--- config.mk ---
export PLATFORM = ihp-sg13g2
export DESIGN_NAME = pad_ring_cfg_sequencer_flat
export DESIGN_NICKNAME = d
export VERILOG_FILES = /design/src/rtl/pad_ring_pkg.sv /design/src/rtl/pad_ring_cfg_sequencer_if.sv /design/src/rtl/pad_cfg_shifter.sv /design/src/rtl/pad_ring_cfg_sequencer.sv /design/src/flat_wrapper.sv
export SDC_FILE = /design/constraint.sdc
export NUM_CORES = 1
export LEC_CHECK = 0
export BUFFER_PORTS_ARGS = -buffer_cell sg13g2_buf_1
export CAP_MARGIN = 20
export CORE_MARGIN = 20
export CORE_UTILIZATION = 51
export CTS_CLUSTER_DIAMETER = 60
export DETAILED_ROUTE_END_ITERATION = 6
export HOLD_SLACK_MARGIN = 0.15
export PLACE_DENSITY = 0.72
export SLEW_MARGIN = 20
export SYNTH_ARGS = -nofsm -noshare
export SYNTH_HDL_FRONTEND = slang
export SYNTH_HIERARCHICAL = 1
export SYNTH_SLANG_ARGS = --single-unit
--- constraint.sdc ---
create_clock -name clk -period 1.6 [get_ports clk]
set_clock_uncertainty 0.1 [all_clocks]
set_input_delay 0.32 -clock clk [delete_from_list [all_inputs] [get_ports clk]]
set_output_delay 0.32 -clock clk [all_outputs]
set_load 0.005 [all_outputs]
--- src/rtl/pad_ring_pkg.sv ---
// pad_ring_pkg: shared config field layout, per-side defaults and sequencer states
package pad_ring_pkg;
  localparam int CFG_W = 4;
  localparam int CFG_INP_EN = 0;
  localparam int CFG_OUT_EN = 1;
  localparam int CFG_ANALOG_EN = 2;
  localparam int CFG_PULL_EN = 3;
  localparam logic [CFG_W-1:0] CFG_EAST = CFG_W'(1) << CFG_INP_EN;
  localparam logic [CFG_W-1:0] CFG_SOUTH = CFG_W'(1) << CFG_OUT_EN;
  localparam logic [CFG_W-1:0] CFG_WEST = CFG_W'(1) << CFG_ANALOG_EN;
  typedef enum logic [2:0] {
    ST_PWR_WAIT,
    ST_SHIFT,
    ST_LOAD,
    ST_INP_WAIT,
    ST_READY
  } state_t;
endpackage

--- src/rtl/pad_ring_cfg_sequencer_if.sv ---
// pad_ring_cfg_sequencer_if: core-side config write / apply handshake
interface pad_ring_cfg_sequencer_if #(parameter int NUM_PADS = 24) ();
  import pad_ring_pkg::*;
  logic cfg_wr_valid;
  logic cfg_wr_ready;
  logic [$clog2(NUM_PADS)-1:0] cfg_wr_idx;
  logic [CFG_W-1:0] cfg_wr_data;
  logic cfg_err;
  logic apply_req;
  logic busy;
  modport master (
    output cfg_wr_valid, cfg_wr_idx, cfg_wr_data, apply_req,
    input cfg_wr_ready, cfg_err, busy
  );
  modport slave (
    input cfg_wr_valid, cfg_wr_idx, cfg_wr_data, apply_req,
    output cfg_wr_ready, cfg_err, busy
  );
endinterface

--- src/rtl/pad_cfg_shifter.sv ---
// pad_cfg_shifter: two-phase MSB-first serialiser of a parallel config snapshot
module pad_cfg_shifter #(
  parameter int TOT = 96
) (
  input  logic           clk,
  input  logic           rst,
  input  logic           i_start,
  input  logic [TOT-1:0] i_snap,
  output logic           o_ser_clk,
  output logic           o_ser_data,
  output logic           o_done
);
  localparam int CW = $clog2(TOT + 1);
  logic [TOT-1:0] r_snap;
  logic [CW-1:0] r_cnt;
  logic r_phase;
  logic r_active;
  assign o_done = r_active & r_phase & (r_cnt == CW'(TOT - 1));
  always_ff @(posedge clk) begin
    if (rst) begin
      r_snap <= '0;
      r_cnt <= '0;
      r_phase <= 1'b0;
      r_active <= 1'b0;
      o_ser_clk <= 1'b0;
      o_ser_data <= 1'b0;
    end else if (i_start) begin
      r_snap <= i_snap;
      r_cnt <= '0;
      r_phase <= 1'b0;
      r_active <= 1'b1;
      o_ser_clk <= 1'b0;
      o_ser_data <= 1'b0;
    end else if (r_active) begin
      r_phase <= ~r_phase;
      o_ser_clk <= r_phase;
      if (!r_phase) begin
        o_ser_data <= r_snap[TOT-1];
      end else begin
        r_snap <= r_snap << 1;
        r_cnt <= r_cnt + CW'(1);
        r_active <= r_cnt != CW'(TOT - 1);
      end
    end else begin
      o_ser_clk <= 1'b0;
      o_ser_data <= 1'b0;
    end
  end
endmodule

--- src/rtl/pad_ring_cfg_sequencer.sv ---
// pad_ring_cfg_sequencer: pad power-up staging, config bank and serial chain loader
module pad_ring_cfg_sequencer import pad_ring_pkg::*; #(
  parameter int NUM_PADS = 24,
  parameter int PWR_DLY = 16,
  parameter int INP_DLY = 8,
  parameter logic [CFG_W-1:0] DEFAULT_CFG = CFG_EAST
) (
  input  logic                   clk,
  input  logic                   rst,
  pad_ring_cfg_sequencer_if.slave cfg,
  output logic                   pad_enable_h,
  output logic                   pad_enable_inp_h,
  output logic                   ser_clk,
  output logic                   ser_data,
  output logic                   ser_load
);
  localparam int TOT = NUM_PADS * CFG_W;
  localparam int DMAX = PWR_DLY > INP_DLY ? PWR_DLY : INP_DLY;
  localparam int DW = $clog2(DMAX + 1);
  state_t r_state, w_next;
  logic [DW-1:0] r_cnt;
  logic [CFG_W-1:0] r_bank [NUM_PADS];
  logic [CFG_W-1:0] w_bank [NUM_PADS];
  logic [TOT-1:0] w_flat;
  logic r_pending;
  logic w_accept, w_in_range, w_apply, w_start, w_done;
  logic w_ready, w_load, w_en_h, w_en_inp;
  assign w_accept = cfg.cfg_wr_valid & cfg.cfg_wr_ready;
  assign w_in_range = int'(cfg.cfg_wr_idx) < NUM_PADS;
  assign w_apply = cfg.apply_req | r_pending;
  assign w_start = (w_next == ST_SHIFT) && (r_state != ST_SHIFT);
  always_ff @(posedge clk) begin
    if (rst) r_state <= ST_PWR_WAIT;
    else r_state <= w_next;
  end
  always_comb begin
    w_next = r_state;
    case (r_state)
      ST_PWR_WAIT: w_next = r_cnt == DW'(PWR_DLY - 1) ? ST_SHIFT : ST_PWR_WAIT;
      ST_SHIFT:    w_next = w_done ? ST_LOAD : ST_SHIFT;
      ST_LOAD:     w_next = !pad_enable_inp_h ? ST_INP_WAIT : w_apply ? ST_SHIFT : ST_READY;
      ST_INP_WAIT: w_next = r_cnt == DW'(INP_DLY) ? (w_apply ? ST_SHIFT : ST_READY) : ST_INP_WAIT;
      ST_READY:    w_next = w_apply ? ST_SHIFT : ST_READY;
      default:     w_next = ST_PWR_WAIT;
    endcase
  end
  always_comb begin
    w_ready = w_next == ST_READY;
    w_load = r_state == ST_LOAD;
    w_en_h = pad_enable_h | (r_state == ST_PWR_WAIT && w_next == ST_SHIFT);
    w_en_inp = pad_enable_inp_h | (r_state == ST_INP_WAIT && w_next != ST_INP_WAIT);
  end
  always_comb begin
    w_bank = r_bank;
    w_flat = '0;
    if (w_accept && w_in_range) w_bank[cfg.cfg_wr_idx] = cfg.cfg_wr_data;
    for (int p = 0; p < NUM_PADS; p++) w_flat[p*CFG_W +: CFG_W] = w_bank[p];
  end
  always_ff @(posedge clk) begin
    if (rst) begin
      r_cnt <= '0;
      r_pending <= 1'b0;
      pad_enable_h <= 1'b0;
      pad_enable_inp_h <= 1'b0;
      ser_load <= 1'b0;
      cfg.busy <= 1'b1;
      cfg.cfg_wr_ready <= 1'b0;
      cfg.cfg_err <= 1'b0;
      for (int p = 0; p < NUM_PADS; p++) r_bank[p] <= DEFAULT_CFG;
    end else begin
      r_cnt <= (w_next == r_state && (r_state == ST_PWR_WAIT || r_state == ST_INP_WAIT)) ? r_cnt + DW'(1) : '0;
      if (w_start && r_state != ST_PWR_WAIT) r_pending <= 1'b0;
      else if (cfg.apply_req && r_state != ST_READY) r_pending <= 1'b1;
      pad_enable_h <= w_en_h;
      pad_enable_inp_h <= w_en_inp;
      ser_load <= w_load;
      cfg.busy <= ~w_ready;
      cfg.cfg_wr_ready <= w_ready;
      if (w_accept && !w_in_range) cfg.cfg_err <= 1'b1;
      r_bank <= w_bank;
    end
  end
  pad_cfg_shifter #(.TOT(TOT)) u_shifter (
    .clk        (clk),
    .rst        (rst),
    .i_start    (w_start),
    .i_snap     (w_flat),
    .o_ser_clk  (ser_clk),
    .o_ser_data (ser_data),
    .o_done     (w_done)
  );
endmodule

--- src/flat_wrapper.sv ---
// flat-port wrapper written by rule: the top's interface ports become plain ports
module pad_ring_cfg_sequencer_flat import pad_ring_pkg::*;
#(
  parameter int NUM_PADS = 24,
  parameter int PWR_DLY = 16,
  parameter int INP_DLY = 8,
  parameter logic [CFG_W-1:0] DEFAULT_CFG = CFG_EAST
)
  (clk, rst, pad_enable_h, pad_enable_inp_h, ser_clk, ser_data, ser_load, cfg_cfg_wr_valid, cfg_cfg_wr_idx, cfg_cfg_wr_data, cfg_apply_req, cfg_cfg_wr_ready, cfg_cfg_err, cfg_busy);
  pad_ring_cfg_sequencer_if #(.NUM_PADS(NUM_PADS)) cfg_i ();
  input  logic clk;
  input  logic rst;
  output logic pad_enable_h;
  output logic pad_enable_inp_h;
  output logic ser_clk;
  output logic ser_data;
  output logic ser_load;
  input wire logic [$bits(cfg_i.cfg_wr_valid)-1:0] cfg_cfg_wr_valid;
  input wire logic [$bits(cfg_i.cfg_wr_idx)-1:0] cfg_cfg_wr_idx;
  input wire logic [$bits(cfg_i.cfg_wr_data)-1:0] cfg_cfg_wr_data;
  input wire logic [$bits(cfg_i.apply_req)-1:0] cfg_apply_req;
  output wire logic [$bits(cfg_i.cfg_wr_ready)-1:0] cfg_cfg_wr_ready;
  output wire logic [$bits(cfg_i.cfg_err)-1:0] cfg_cfg_err;
  output wire logic [$bits(cfg_i.busy)-1:0] cfg_busy;
  assign cfg_i.cfg_wr_valid = cfg_cfg_wr_valid;
  assign cfg_i.cfg_wr_idx = cfg_cfg_wr_idx;
  assign cfg_i.cfg_wr_data = cfg_cfg_wr_data;
  assign cfg_i.apply_req = cfg_apply_req;
  assign cfg_cfg_wr_ready = cfg_i.cfg_wr_ready;
  assign cfg_cfg_err = cfg_i.cfg_err;
  assign cfg_busy = cfg_i.busy;
  pad_ring_cfg_sequencer #(.NUM_PADS(NUM_PADS), .PWR_DLY(PWR_DLY), .INP_DLY(INP_DLY), .DEFAULT_CFG(DEFAULT_CFG)) u_core (.clk(clk), .rst(rst), .cfg(cfg_i), .pad_enable_h(pad_enable_h), .pad_enable_inp_h(pad_enable_inp_h), .ser_clk(ser_clk), .ser_data(ser_data), .ser_load(ser_load));
endmodule
After elaboration in Yosys (flattened, before gate mapping)
Cells that the tools add are included.

Flip-flop bits (word level): 218. Input port bits: 13. Word-level logic and storage cells: 106. Output and inout port bits: 8.

Equality and inequality tests: 14. Magnitude comparators: 3. Reductions and logical operators: 21. Bitwise operators: 11. Add/subtract/negate cells: 2. Muxes and demuxes: 16.

Operator list (count): $mux 96 (4); $bwmux 96 (1); $demux 4 s5 (1); $pmux 3 s5 (1); $eq 5x4->1 const B (2); $logic_and 1x1->1 (9); $mux 3 (3); $add 7x1->7 const B (1); $eq 7x7->1 const B (1); $ne 7x7->1 const B (1); $eq 3x1->1 const B (2); $eq 3x2->1 const B (2); $eq 3x3->1 const B (2); $ge 6x6->1 const B (1); $lt 6x1->1 const B (1); $not 5->6 (1); $reduce_or 2->1 (3); $add 5x1->5 const B (1); $lt 5x5->1 const B (1); $mux 1 (4); $mux 4 (1); $not 1->1 (4); $reduce_and 2->1 (2); $reduce_bool 2->1 (2); other kinds (12) (16).

Logic depth before layout (Yosys ltp)
Gate-level depths: netlist of the first run.

Word-level depth: 8. Mapped depth: 15. Gate-level depth less buffers: 10.

By module
Netlist of the first run, hierarchy kept.

Modules (own cells, without submodules): pad_cfg_shifter (area an instance 10552.5 um^2, times used 1, cells an instance 601, sequential area each 5241.8 um^2); pad_ring_cfg_sequencer (area an instance 9396.7 um^2, times used 1, cells an instance 452, sequential area each 5388.8 um^2).

Least setup slack after synthesis of the first run
OpenSTA, ideal clock, no wires.

Kind: register to register. Start point: register u_core.u_shifter.r_phase. End point: register u_core.u_shifter.r_snap[68]. Cell stages (with the launch flop): 16. Data arrival time: 1443 ps. Clock period less this slack: 1666 ps. Path buffers: 5. Required time: 1377 ps. Setup slack: -66 ps. Library setup time: 123 ps. Path through: dfrbpq_1 > buf_8 > buf_8 > nand3b_1 > nor3_1 > and2_1 > inv_1 > a221oi_1 > o21ai_1 > and2_1 > inv_2 > buf_8 > buf_8 > buf_2 > o21ai_1 > a21oi_1.

Cells in the longest elaborated chain, start to end: 8. Elaborated cells on any way between the ends: 10. Those cells by class: eq/ne: 1; mux: 3; bitwise: 2; reduce/logical: 4.

RTL lines: start, declared (RTL line pad_cfg_shifter.sv:16) `logic r_phase;`; start signal, assigned (RTL line pad_cfg_shifter.sv:35) `r_phase <= ~r_phase;`; $and 1x1->1 (*) (2 in a row) (RTL line pad_cfg_shifter.sv:18) `assign o_done = r_active & r_phase & (r_cnt == CW'(TOT - 1));`; named net u_core.w_done (RTL line pad_ring_cfg_sequencer.sv:26) `logic w_accept, w_in_range, w_apply, w_start, w_done;`; $mux 2 (*) (RTL line pad_ring_cfg_sequencer.sv:40) `ST_SHIFT: w_next = w_done ? ST_LOAD : ST_SHIFT;`; $pmux 3 s5 (*) (RTL line pad_ring_cfg_sequencer.sv:38) `case (r_state)`; $eq 3x1->1 (*) (RTL line pad_ring_cfg_sequencer.sv:31) `assign w_start = (w_next == ST_SHIFT) && (r_state != ST_SHIFT);`; $logic_and 1x1->1 (*) (RTL line pad_ring_cfg_sequencer.sv:31); named net u_core.w_start (RTL line pad_ring_cfg_sequencer.sv:26); $reduce_bool 2->1 (no line); $reduce_and 2->1 (no line); end signal, assigned (RTL line pad_cfg_shifter.sv:28) `r_snap <= i_snap;`; end signal, assigned (RTL line pad_cfg_shifter.sv:40) `r_snap <= r_snap << 1;`; end, declared (RTL line pad_cfg_shifter.sv:14) `logic [TOT-1:0] r_snap;`.

Mark *: on every way through the listed nets, which the timed path passes. The rest lies on a longest branch. A chain may end at the register's enable or synchronous reset.

Worst setup path in the final report of the first run
Start point: register u_core.u_shifter.r_phase. End point: register u_core.u_shifter.r_snap[30].

Same word-level chain as after synthesis.

==> results by stage, run 1 <==
Worst setup path:
- The signal on the critical path passes through nand3b_1, nor3_2, and2_1, inv_2, a221oi_1, o21ai_1, and2_2, inv_8, buf_16, buf_16, buf_8, o21ai_1, a21oi_1.
- In this run the worst path has a maximum fanout of 8.
- Measured in cells, the most critical reg-to-reg path has a length of 13.
- STA classifies the critical path endpoint as a flip-flop.
- The required arrival time at the worst endpoint is 1.66 ns.
- The arrival time of the worst setup path is 1.77 ns.
- For this run, the slowest stage of the critical path takes 0.19 ns.
- In this run the critical register-to-register path is launched from u_core/u_shifter/r_phase.
- In this run the number of cells on the critical path is 13.
- The total buffers and inverters traversed by the critical path is 5.
- The endpoint of the worst-slack reg-to-reg timing path is u_core/u_shifter/r_snap[30].
- Among all stages on the critical path, the largest delay is contributed by sg13g2_dfrbpq_1.
- The kind of start point of the critical path is a flip-flop.
- The cell type group with the largest total delay on the critical path is simple AND/OR/NAND/NOR gates.
- The type of the worst setup path is reg2reg.
- For flop-to-flop paths, the worst setup slack is -0.12 ns.

Route:
- The routed via count is 8,232.
- After detailed routing, the average wire length per cell comes to 24.1 um.
- In the detailed route, the total length drawn on Metal4 is 503 um.
- The detail route stage leaves a number of antenna-violating nets equal to 0.
- The ratio of routed vias to standard cells is 5.62.
- The number of DRC markers after the initial detailed-route iteration is 362.
- For this block, wires on Metal2 add up to 20,500 um.
- The number of optimization iterations in the first detailed-route pass is 4.
- The Metal3 routed wirelength is 14,300 um.
- After detailed routing, the total wire length is 35,300 um.
- After detailed routing, the number of remaining DRC violations is 0.

Status:
- The final reports fail on negative setup slack.
- The run finished, with violations left.

Final layout:
- The final antenna diode count is 0.
- The layout overhead on the synthesized area is 27.0%.
- After the last flow step, the layout net total stands at 1,470.
- Leaving out fill and tap cells, the most frequent cell in the layout is sg13g2_tiehi.
- Cells with a size suffix above 1 make up 13.2% of the layout.
- Leaving out fill and tap cells, the most frequent cells in the layout are sg13g2_tiehi, sg13g2_dfrbpq_1, sg13g2_a21oi_1, sg13g2_buf_1, sg13g2_o21ai_1.
- The fill cell instance count of the final layout is 1,796.

Place:
- The worst slack at placement is -0.0802 ns.
- The placer congestion estimate is 0.471.
- The quantity of I/O buffers inserted on ports is 20.
- Summed over all nets, the half-perimeter wirelength after detailed placement is 25,400 um.

Clock tree:
- The worst-skew pair later-pin latency is 0.29 ns.
- The number of hold buffers added after CTS is 0.
- The CTS tree is done.
- The count of clock tree sinks is 217.
- The clock tree synthesis step divided the H-tree into 3 levels.
- The number of buffers on the longest clock path is 3.
- The number of clock buffers added by TritonCTS is 40.
- The clock transition at the registers of the reported paths is 0.02 ns.
- The clock root buffer is sg13g2_buf_8.

Floorplanning:
- The placeable core region is 38,000 um2.
- The die footprint is 56,500 um2.
- The row count is 51.
- From bottom edge to top edge, the die measures 238 um.
- The initial core utilization is 52.5%.
- For this floorplan the total number of well-tap instances is 0.
- The I/O pin count is 21.
- The x dimension of the die is 238 um.

Worst hold path:
- The critical hold path startpoint is u_core/pad_enable_h.
- For hold timing, the worst endpoint is u_core/pad_enable_h.
- The worst hold path was traced through 2 stages.
- The type of the worst min-delay path is reg2reg.

STA:
- Derived from the worst setup path, the maximum achievable clock frequency is 0.582 GHz.
- The total negative slack for setup checks is -5.45 ns.
- The max-fanout violation count is 0.
- The clock period minus final worst setup slack is 1.72 ns.
- Setup repair after global routing could not meet its margin everywhere.
- Headroom to the max-slew limit came out at 88.4%.
- The number of max-slew violations in the final report was 0.
- The worst path uses 107% of the clock period.
- The hold violation total from the final report is 0.
- The worst hold margin is 0.180 ns.
- Setup violations remaining at the end of the flow were counted as 94.
- Once routing completed, OpenROAD measured the worst setup slack at -0.117 ns.
- The slew at the pin with the worst max-slew slack is 0.291 ns.

Synthesis:
- The synthesized netlist contains 34 unique library cells.
- The sequential-to-total area share from yosys stat is 53.3%.
- The total number of yosys warnings is 5.
- The post-synthesis instance total is 1,053.
- The synthesized design contains 217 register bits.
- Dividing the synthesized area by the synthesized cell count gives 18.9 um2.
- The total standard cell area after synthesis is 19,900 um2.

GRT:
- The number of antenna violations at the first check in global routing is 0.
- The first global-routing pass estimated 55,200 um of wire.
- The maximum number of pins on one net before global-route repair is 9.
- The overall global routing resource usage is 8.00%.
- The number of global-route vias before repair is 8,590.
- For this run the aggregate overflow at the end of global routing stands at 0.

Power and ir drop:
- The worst-case IR drop observed on VDD is 0.00715 V.
- In this run the static leakage power is 976 nW.
- For this design the ratio of total power to cell area is 508 nW/um2.

Flow run:
- The number of max-cap violations is 0.
==> cells in the mapped netlist <==
master           instances  area share [%]
sg13g2_nand2b_1          1           0.045
sg13g2_nor4_1            2            0.11
sg13g2_xnor2_1           4            0.29
sg13g2_nor4_2            6            0.65
sg13g2_buf_8            27             3.2
sg13g2_nor3_2            2            0.16
sg13g2_nand2_1          18            0.65
sg13g2_or3_1             2            0.13
sg13g2_nand4_1           7            0.38
sg13g2_inv_4             1           0.055
sg13g2_inv_2             1           0.036
sg13g2_nand2_2           6            0.33
sg13g2_or2_1            27             1.2
sg13g2_nand3b_1          1           0.064
sg13g2_and2_1           10            0.45
sg13g2_buf_16            1            0.23
sg13g2_a22oi_1           3            0.16
sg13g2_buf_4            14             1.0
sg13g2_nor2b_1          80             3.6
sg13g2_o21ai_1         104             4.7
sg13g2_dfrbpq_1        217              53
sg13g2_xor2_1            5            0.36
sg13g2_a21oi_1         198             9.0
sg13g2_nor2_1           35             1.3
sg13g2_nand3_1           7            0.32
sg13g2_and3_2           21             1.3
sg13g2_nor3_1            5            0.23
sg13g2_and3_1           75             4.8
sg13g2_buf_1            44             1.6
sg13g2_buf_2            20            0.91
sg13g2_inv_1             7            0.19
sg13g2_tiehi             2           0.073
sg13g2_a221oi_1          1           0.073
sg13g2_mux2_1           99             9.0
==> final cells by class <==
cell class | instances | area (um2) | area share [%]
repair buffers | 253 | 3330 | 13.1
inverters | 9 | 68.9 | 0.272
clock buffers | 46 | 1800 | 7.12
flip-flops and latches | 217 | 10600 | 42.0
multi-input cells | 719 | 7880 | 31.1
tie cells | 217 | 1570 | 6.22
clock inverters | 5 | 36.3 | 0.143
==> routing by layer <==
layer	GRT usage, %	share of wire (%)	vias up
Metal5	0	0	-
Metal3	12.2	40	101
Metal1	-	-	4463
Metal4	0.175	1.4	0
Metal2	20.6	58	3668
==> state kept, by name, summed over array words and instances (netlist names), 3 cells and up <==
register	count
u_core/u_shifter/r_cnt	7
u_core/r_cnt	5
u_core/r_bank	96
u_core/u_shifter/r_snap	96
u_core/r_state	3
==> logic make-up (layout without fill, tap and decap cells) <==
group | count (synthesis) | count (layout) | synth area share (%)
muxes | 99 | 99 | 9.00
AOI/OAI and AO/OA | 306 | 306 | 14.0
xor gates and xnor gates | 9 | 9 | 0.655
other | 2 | 217 | 0.0728
DFF | 217 | 217 | 53.3
buffers and inverters | 115 | 313 | 7.23
and+or+nand+nor | 305 | 305 | 15.8
==> through the flow <==
stage | utilization (%) | cells | power, mW | instance area [um2]
after floorplan | - | 1268 | 7.50 | 21500
after global placement | 59.0 | 1385 | 7.59 | 22500
after detailed placement | 59.0 | 1385 | 7.59 | 22500
after CTS | 64.9 | 1458 | 12.9 | 24700
after global routing | 66.6 | 1466 | 13.1 | 25300
final | 66.6 | 1466 | 12.9 | 25300
==> worst max-delay path by stage <==
stage,from,slack [ns],to
after floorplan,u_core/u_shifter/r_phase,-0.01,u_core/u_shifter/r_snap[10]
after global placement,cfg_apply_req,-0.06,u_core/u_shifter/r_snap[1]
after detailed placement,cfg_apply_req,-0.08,u_core/u_shifter/r_snap[73]
after CTS,u_core/u_shifter/r_cnt[5],-0.10,u_core/u_shifter/r_snap[1]
after global routing,u_core/u_shifter/r_cnt[1],-0.19,u_core/u_shifter/r_snap[30]
final,u_core/u_shifter/r_phase,-0.12,u_core/u_shifter/r_snap[30]
==> repair_timing <==
action                     CTS  global route
resized for setup           20            55
setup endpoints to repair   91           110
setup buffers               22            12
pin swaps                   19            72
==> tightest hold or removal path: stages (launching register included) <==
cell,delay (ns)
sg13g2_dfrbpq_1,0.17
sg13g2_a21oi_1,0.04
sg13g2_nor2_1,0.03
==> power by group <==
| group | switching (mW) | total, mW | internal, mW |
|---|---|---|---|
| Combinational | 0.205 | 0.273 | 0.0671 |
| Sequential | 0.00571 | 7.28 | 7.27 |
| Clock | 1.71 | 5.31 | 3.60 |
No activity file was read; power rests on OpenSTA's default activity.
==> run 2, diff against run 1 <==
--- a/config.mk
+++ b/config.mk
@@ -18,3 +18,4 @@
 export SYNTH_HDL_FRONTEND = slang
 export SYNTH_HIERARCHICAL = 1
 export SYNTH_SLANG_ARGS = --single-unit
+export TNS_END_PERCENT = 10
==> results by stage, run 2 (synthesized netlist as in run 1, its figures left out) <==
Status:
- The run finished, with violations left.
- The checks that failed: negative setup slack.

Final layout:
- The fill cell instance count of the final layout is 1,838.
- In the layout the commonest cells are sg13g2_tiehi, sg13g2_dfrbpq_1, sg13g2_a21oi_1, sg13g2_buf_1, sg13g2_o21ai_1.
- 0 antenna diodes ended up in the layout.
- The net count of the finished layout is 1,461.
- The area occupied by multi-input gates is 7890 um2.
- The most common cell after layout, fill and taps aside is sg13g2_tiehi.
- Summing all non-filler instances in the final layout gives an area of 24,800 um2.
- In the final layout, the registers with the most flip-flops are u_core/r_bank x96, u_core/u_shifter/r_snap x96, u_core/u_shifter/r_cnt x7.
- Compared with the post-synthesis result, the final layout area differs by 24.2%.
- The area taken by flip-flops and latches is 10,600 um2.
- The post-route netlist has 12.6% of its cells at a drive strength greater than 1.
- The non-filler instance count after layout is 1,457.

GRT:
- Global routing used 12.1% of the available Metal3 tracks.
- The fraction of Metal4 tracks used by global routing is 0.175%.
- The overall global routing resource usage is 7.99%.
- Summed over all layers, the global routing overflow is 0.
- The number of global-route vias before repair is 8,564.
- The global-route wire length before repair is 55,100 um.
- The Metal2 global-route usage is 20.6%.
- The global routing stage identified its most utilized layer as Metal2.
- The number of antenna violations at the first check in global routing is 0.
- Entering global routing, the biggest net connects 9 pins.

Worst setup path:
- The number of stages on the worst setup path is 11.
- The arrival time of the worst setup path is 1.76 ns.
- The beginning of the critical path is u_core/u_shifter/r_cnt[5].
- The type of the worst setup path is reg2reg.
- The kind of start point of the critical path is a flip-flop.
- The required arrival time at the worst endpoint is 1.67 ns.
- The worst-case register-to-register setup slack is -0.09 ns.
- The cell type group with the largest total delay on the critical path is simple AND/OR/NAND/NOR gates.
- The maximum fanout along the worst path is 5.
- The type of element capturing the critical path is a flip-flop.
- The number of buffers and inverters on the critical path is 2.
- In this run the worst setup path terminates at u_core/u_shifter/r_cnt[5].
- The endpoint of the worst-slack reg-to-reg timing path is u_core/u_shifter/r_cnt[5].
- The critical path goes through nand3b_1, nor3_2, and2_1, inv_2, a221oi_1, o21ai_1, and2_2, buf_1, or2_1, nor2_1, mux2_1.
- The standard cell with the maximum stage delay on the critical path is sg13g2_dfrbpq_1.
- The maximum single-stage delay on the critical path is 0.18 ns.
- The reg-to-reg critical path startpoint is u_core/u_shifter/r_cnt[5].
- The number of cells on the worst reg-to-reg path is 11.

Flow run:
- The tool flagged a number of max-cap violations equal to 0.

Route:
- The ratio of routed vias to standard cells is 5.61.
- Summed over all nets, wire length on Metal3 after detailed routing comes to 14,100 um.
- The routed via count is 8,172.
- The post-detailed-route count of antenna-violating nets is 0.
- The pre-antenna-repair detailed-routing pass consisted of 4 iterations.
- In this run, the number of DRC markers left after iteration 0 of detailed routing was 358.
- The routed wire length per instance is 23.7 um.
- Summed over all nets, wire length on Metal4 after detailed routing comes to 668 um.
- The DRC violation count after routing is 0.
- The length of routed wiring on Metal2 is 19,800 um.
- Summed over all layers, the routed wires come to 34,500 um.

Floorplanning:
- The tap cell instance count is 0.
- The floorplan step set the die height to 238 um.
- The initial core utilization is 52.5%.
- In this run the core area contains 51 standard-cell rows.
- The floorplan step defined a die boundary enclosing 56,500 um2.
- 21 I/O pins were placed.
- The x dimension of the die is 238 um.
- The placeable core region is 38,000 um2.

STA:
- The max-fanout violation count is 0.
- For this run, the top clock speed supported by timing is 0.593 GHz.
- Setup repair after global routing could not meet its margin everywhere.
- For the pin with the worst max-slew slack, the measured transition is 0.291 ns.
- Setup violations remaining at the end of the flow were counted as 81.
- The hold violation total from the final report is 0.
- Setup slack on the critical path of the routed design comes to -0.0864 ns.
- Subtracting the final worst setup slack from the clock period gives 1.69 ns.
- Setup total negative slack on the finished layout was measured at -3.32 ns.
- The number of max-slew violations in the final report is 0.
- The final clock period utilization by the worst path is 105%.
- Measured against its own limit, the worst slew margin works out to 88.4%.

Power and ir drop:
- The leakage power summed over all cells is 994 nW.
- The design draws 12.9 mW.
- For this design the ratio of total power to cell area is 518 nW/um2.
- Across the VDD grid, the largest voltage drop is 0.00713 V.

Place:
- Once placement finished, the instance area stood at 22,500 um2.
- The quantity of I/O buffers inserted on ports is 20.
- The placer congestion estimate is 0.471.
- The HPWL after detailed placement is 25,400 um.
- The number of placed instances, taps included, is 1,385.

Clock tree:
- No sink is reached through more buffers than the 3 on the longest clock path.
- The clock root buffer is sg13g2_buf_8.
- Clock tree synthesis found a total of 217 sinks.
- Hold repair after CTS inserted 0 buffers.
- The CTS tree is done.
- The number of levels the H-tree was split into is 3.
- The worst-skew pair later-pin latency is 0.29 ns.
- Clock-pin slew was measured on the worst setup and hold paths at 0.03 ns.
- The number of buffers created by CTS is 40.

Worst hold path:
- The type of the worst min-delay path is reg2reg.
[run 2: changes by cell type in the layout (fill, tap and decap cells not counted)]
cell,change
sg13g2_buf_16,-11
sg13g2_buf_8,-5
sg13g2_buf_2,+3
sg13g2_buf_4,+3
sg13g2_a21oi_1,-1
sg13g2_a21oi_2,+1
sg13g2_buf_1,+1
sg13g2_inv_4,+1
sg13g2_inv_8,-1
[run 2: worst min-delay path by stage]
stage | startpoint | endpoint | slack [ns] | cells past startpoint
detailed placement | u_core/pad_enable_h | u_core/pad_enable_h | 0.18 | 2
finish | u_core/pad_enable_h | u_core/pad_enable_h | 0.18 | 2
global placement | u_core/pad_enable_h | u_core/pad_enable_h | 0.18 | 2
CTS | u_core/pad_enable_h | u_core/pad_enable_h | 0.18 | 2
floorplan | u_core/cfg.cfg_err | u_core/cfg.cfg_err | 0.17 | 2
global route | u_core/pad_enable_h | u_core/pad_enable_h | 0.21 | 2
[run 2: what timing repair did]
item,4_1_cts,5_1_grt
setup endpoints to repair,91,110
pin swaps,18,49
gates resized for setup,14,25
setup buffers,20,5
[run 2: final cells by class]
class                      count  area share, %
sequential                   217           42.9
multi-input combinational    719           31.8
timing repair buffer         244           11.3
clock buffer                  46           7.28
tie                          217           6.35
inverter                       9          0.249
clock inverter                 5          0.146
[run 2: power by group]
part / total [mW] / switching, mW / internal, mW
registers: 7.28 / 0.00567 / 7.27
clock network: 5.31 / 1.71 / 3.60
logic: 0.270 / 0.203 / 0.0669
[run 2: stage by stage]
| stage | worst slack, ns | utilization, % | hold slack, ns |
|---|---|---|---|
| after floorplan | -0.0106 | - | 0.169 |
| after global placement | -0.0577 | 59.0 | 0.177 |
| after detailed placement | -0.0802 | 59.0 | 0.177 |
| after CTS | -0.105 | 64.6 | 0.184 |
| after global routing | -0.165 | 65.2 | 0.206 |
| final | -0.0864 | 65.2 | 0.180 |
[run 2: metal layers]
| metal | part of all wire, % | vias to the layer above |
|---|---|---|
| Metal1 | - | 4438 |
| Metal2 | 57 | 3611 |
| Metal3 | 41 | 123 |
| Metal4 | 1.9 | 0 |
| Metal5 | 0 | - |
[run 2: worst register-to-register path, stage delays in order (launching register included)]
cell	delay, ns
sg13g2_dfrbpq_1	0.18
sg13g2_nand3b_1	0.14
sg13g2_nor3_2	0.13
sg13g2_and2_1	0.14
sg13g2_inv_2	0.03
sg13g2_a221oi_1	0.15
sg13g2_o21ai_1	0.10
sg13g2_and2_2	0.12
sg13g2_buf_1	0.12
sg13g2_or2_1	0.17
sg13g2_nor2_1	0.08
sg13g2_mux2_1	0.11
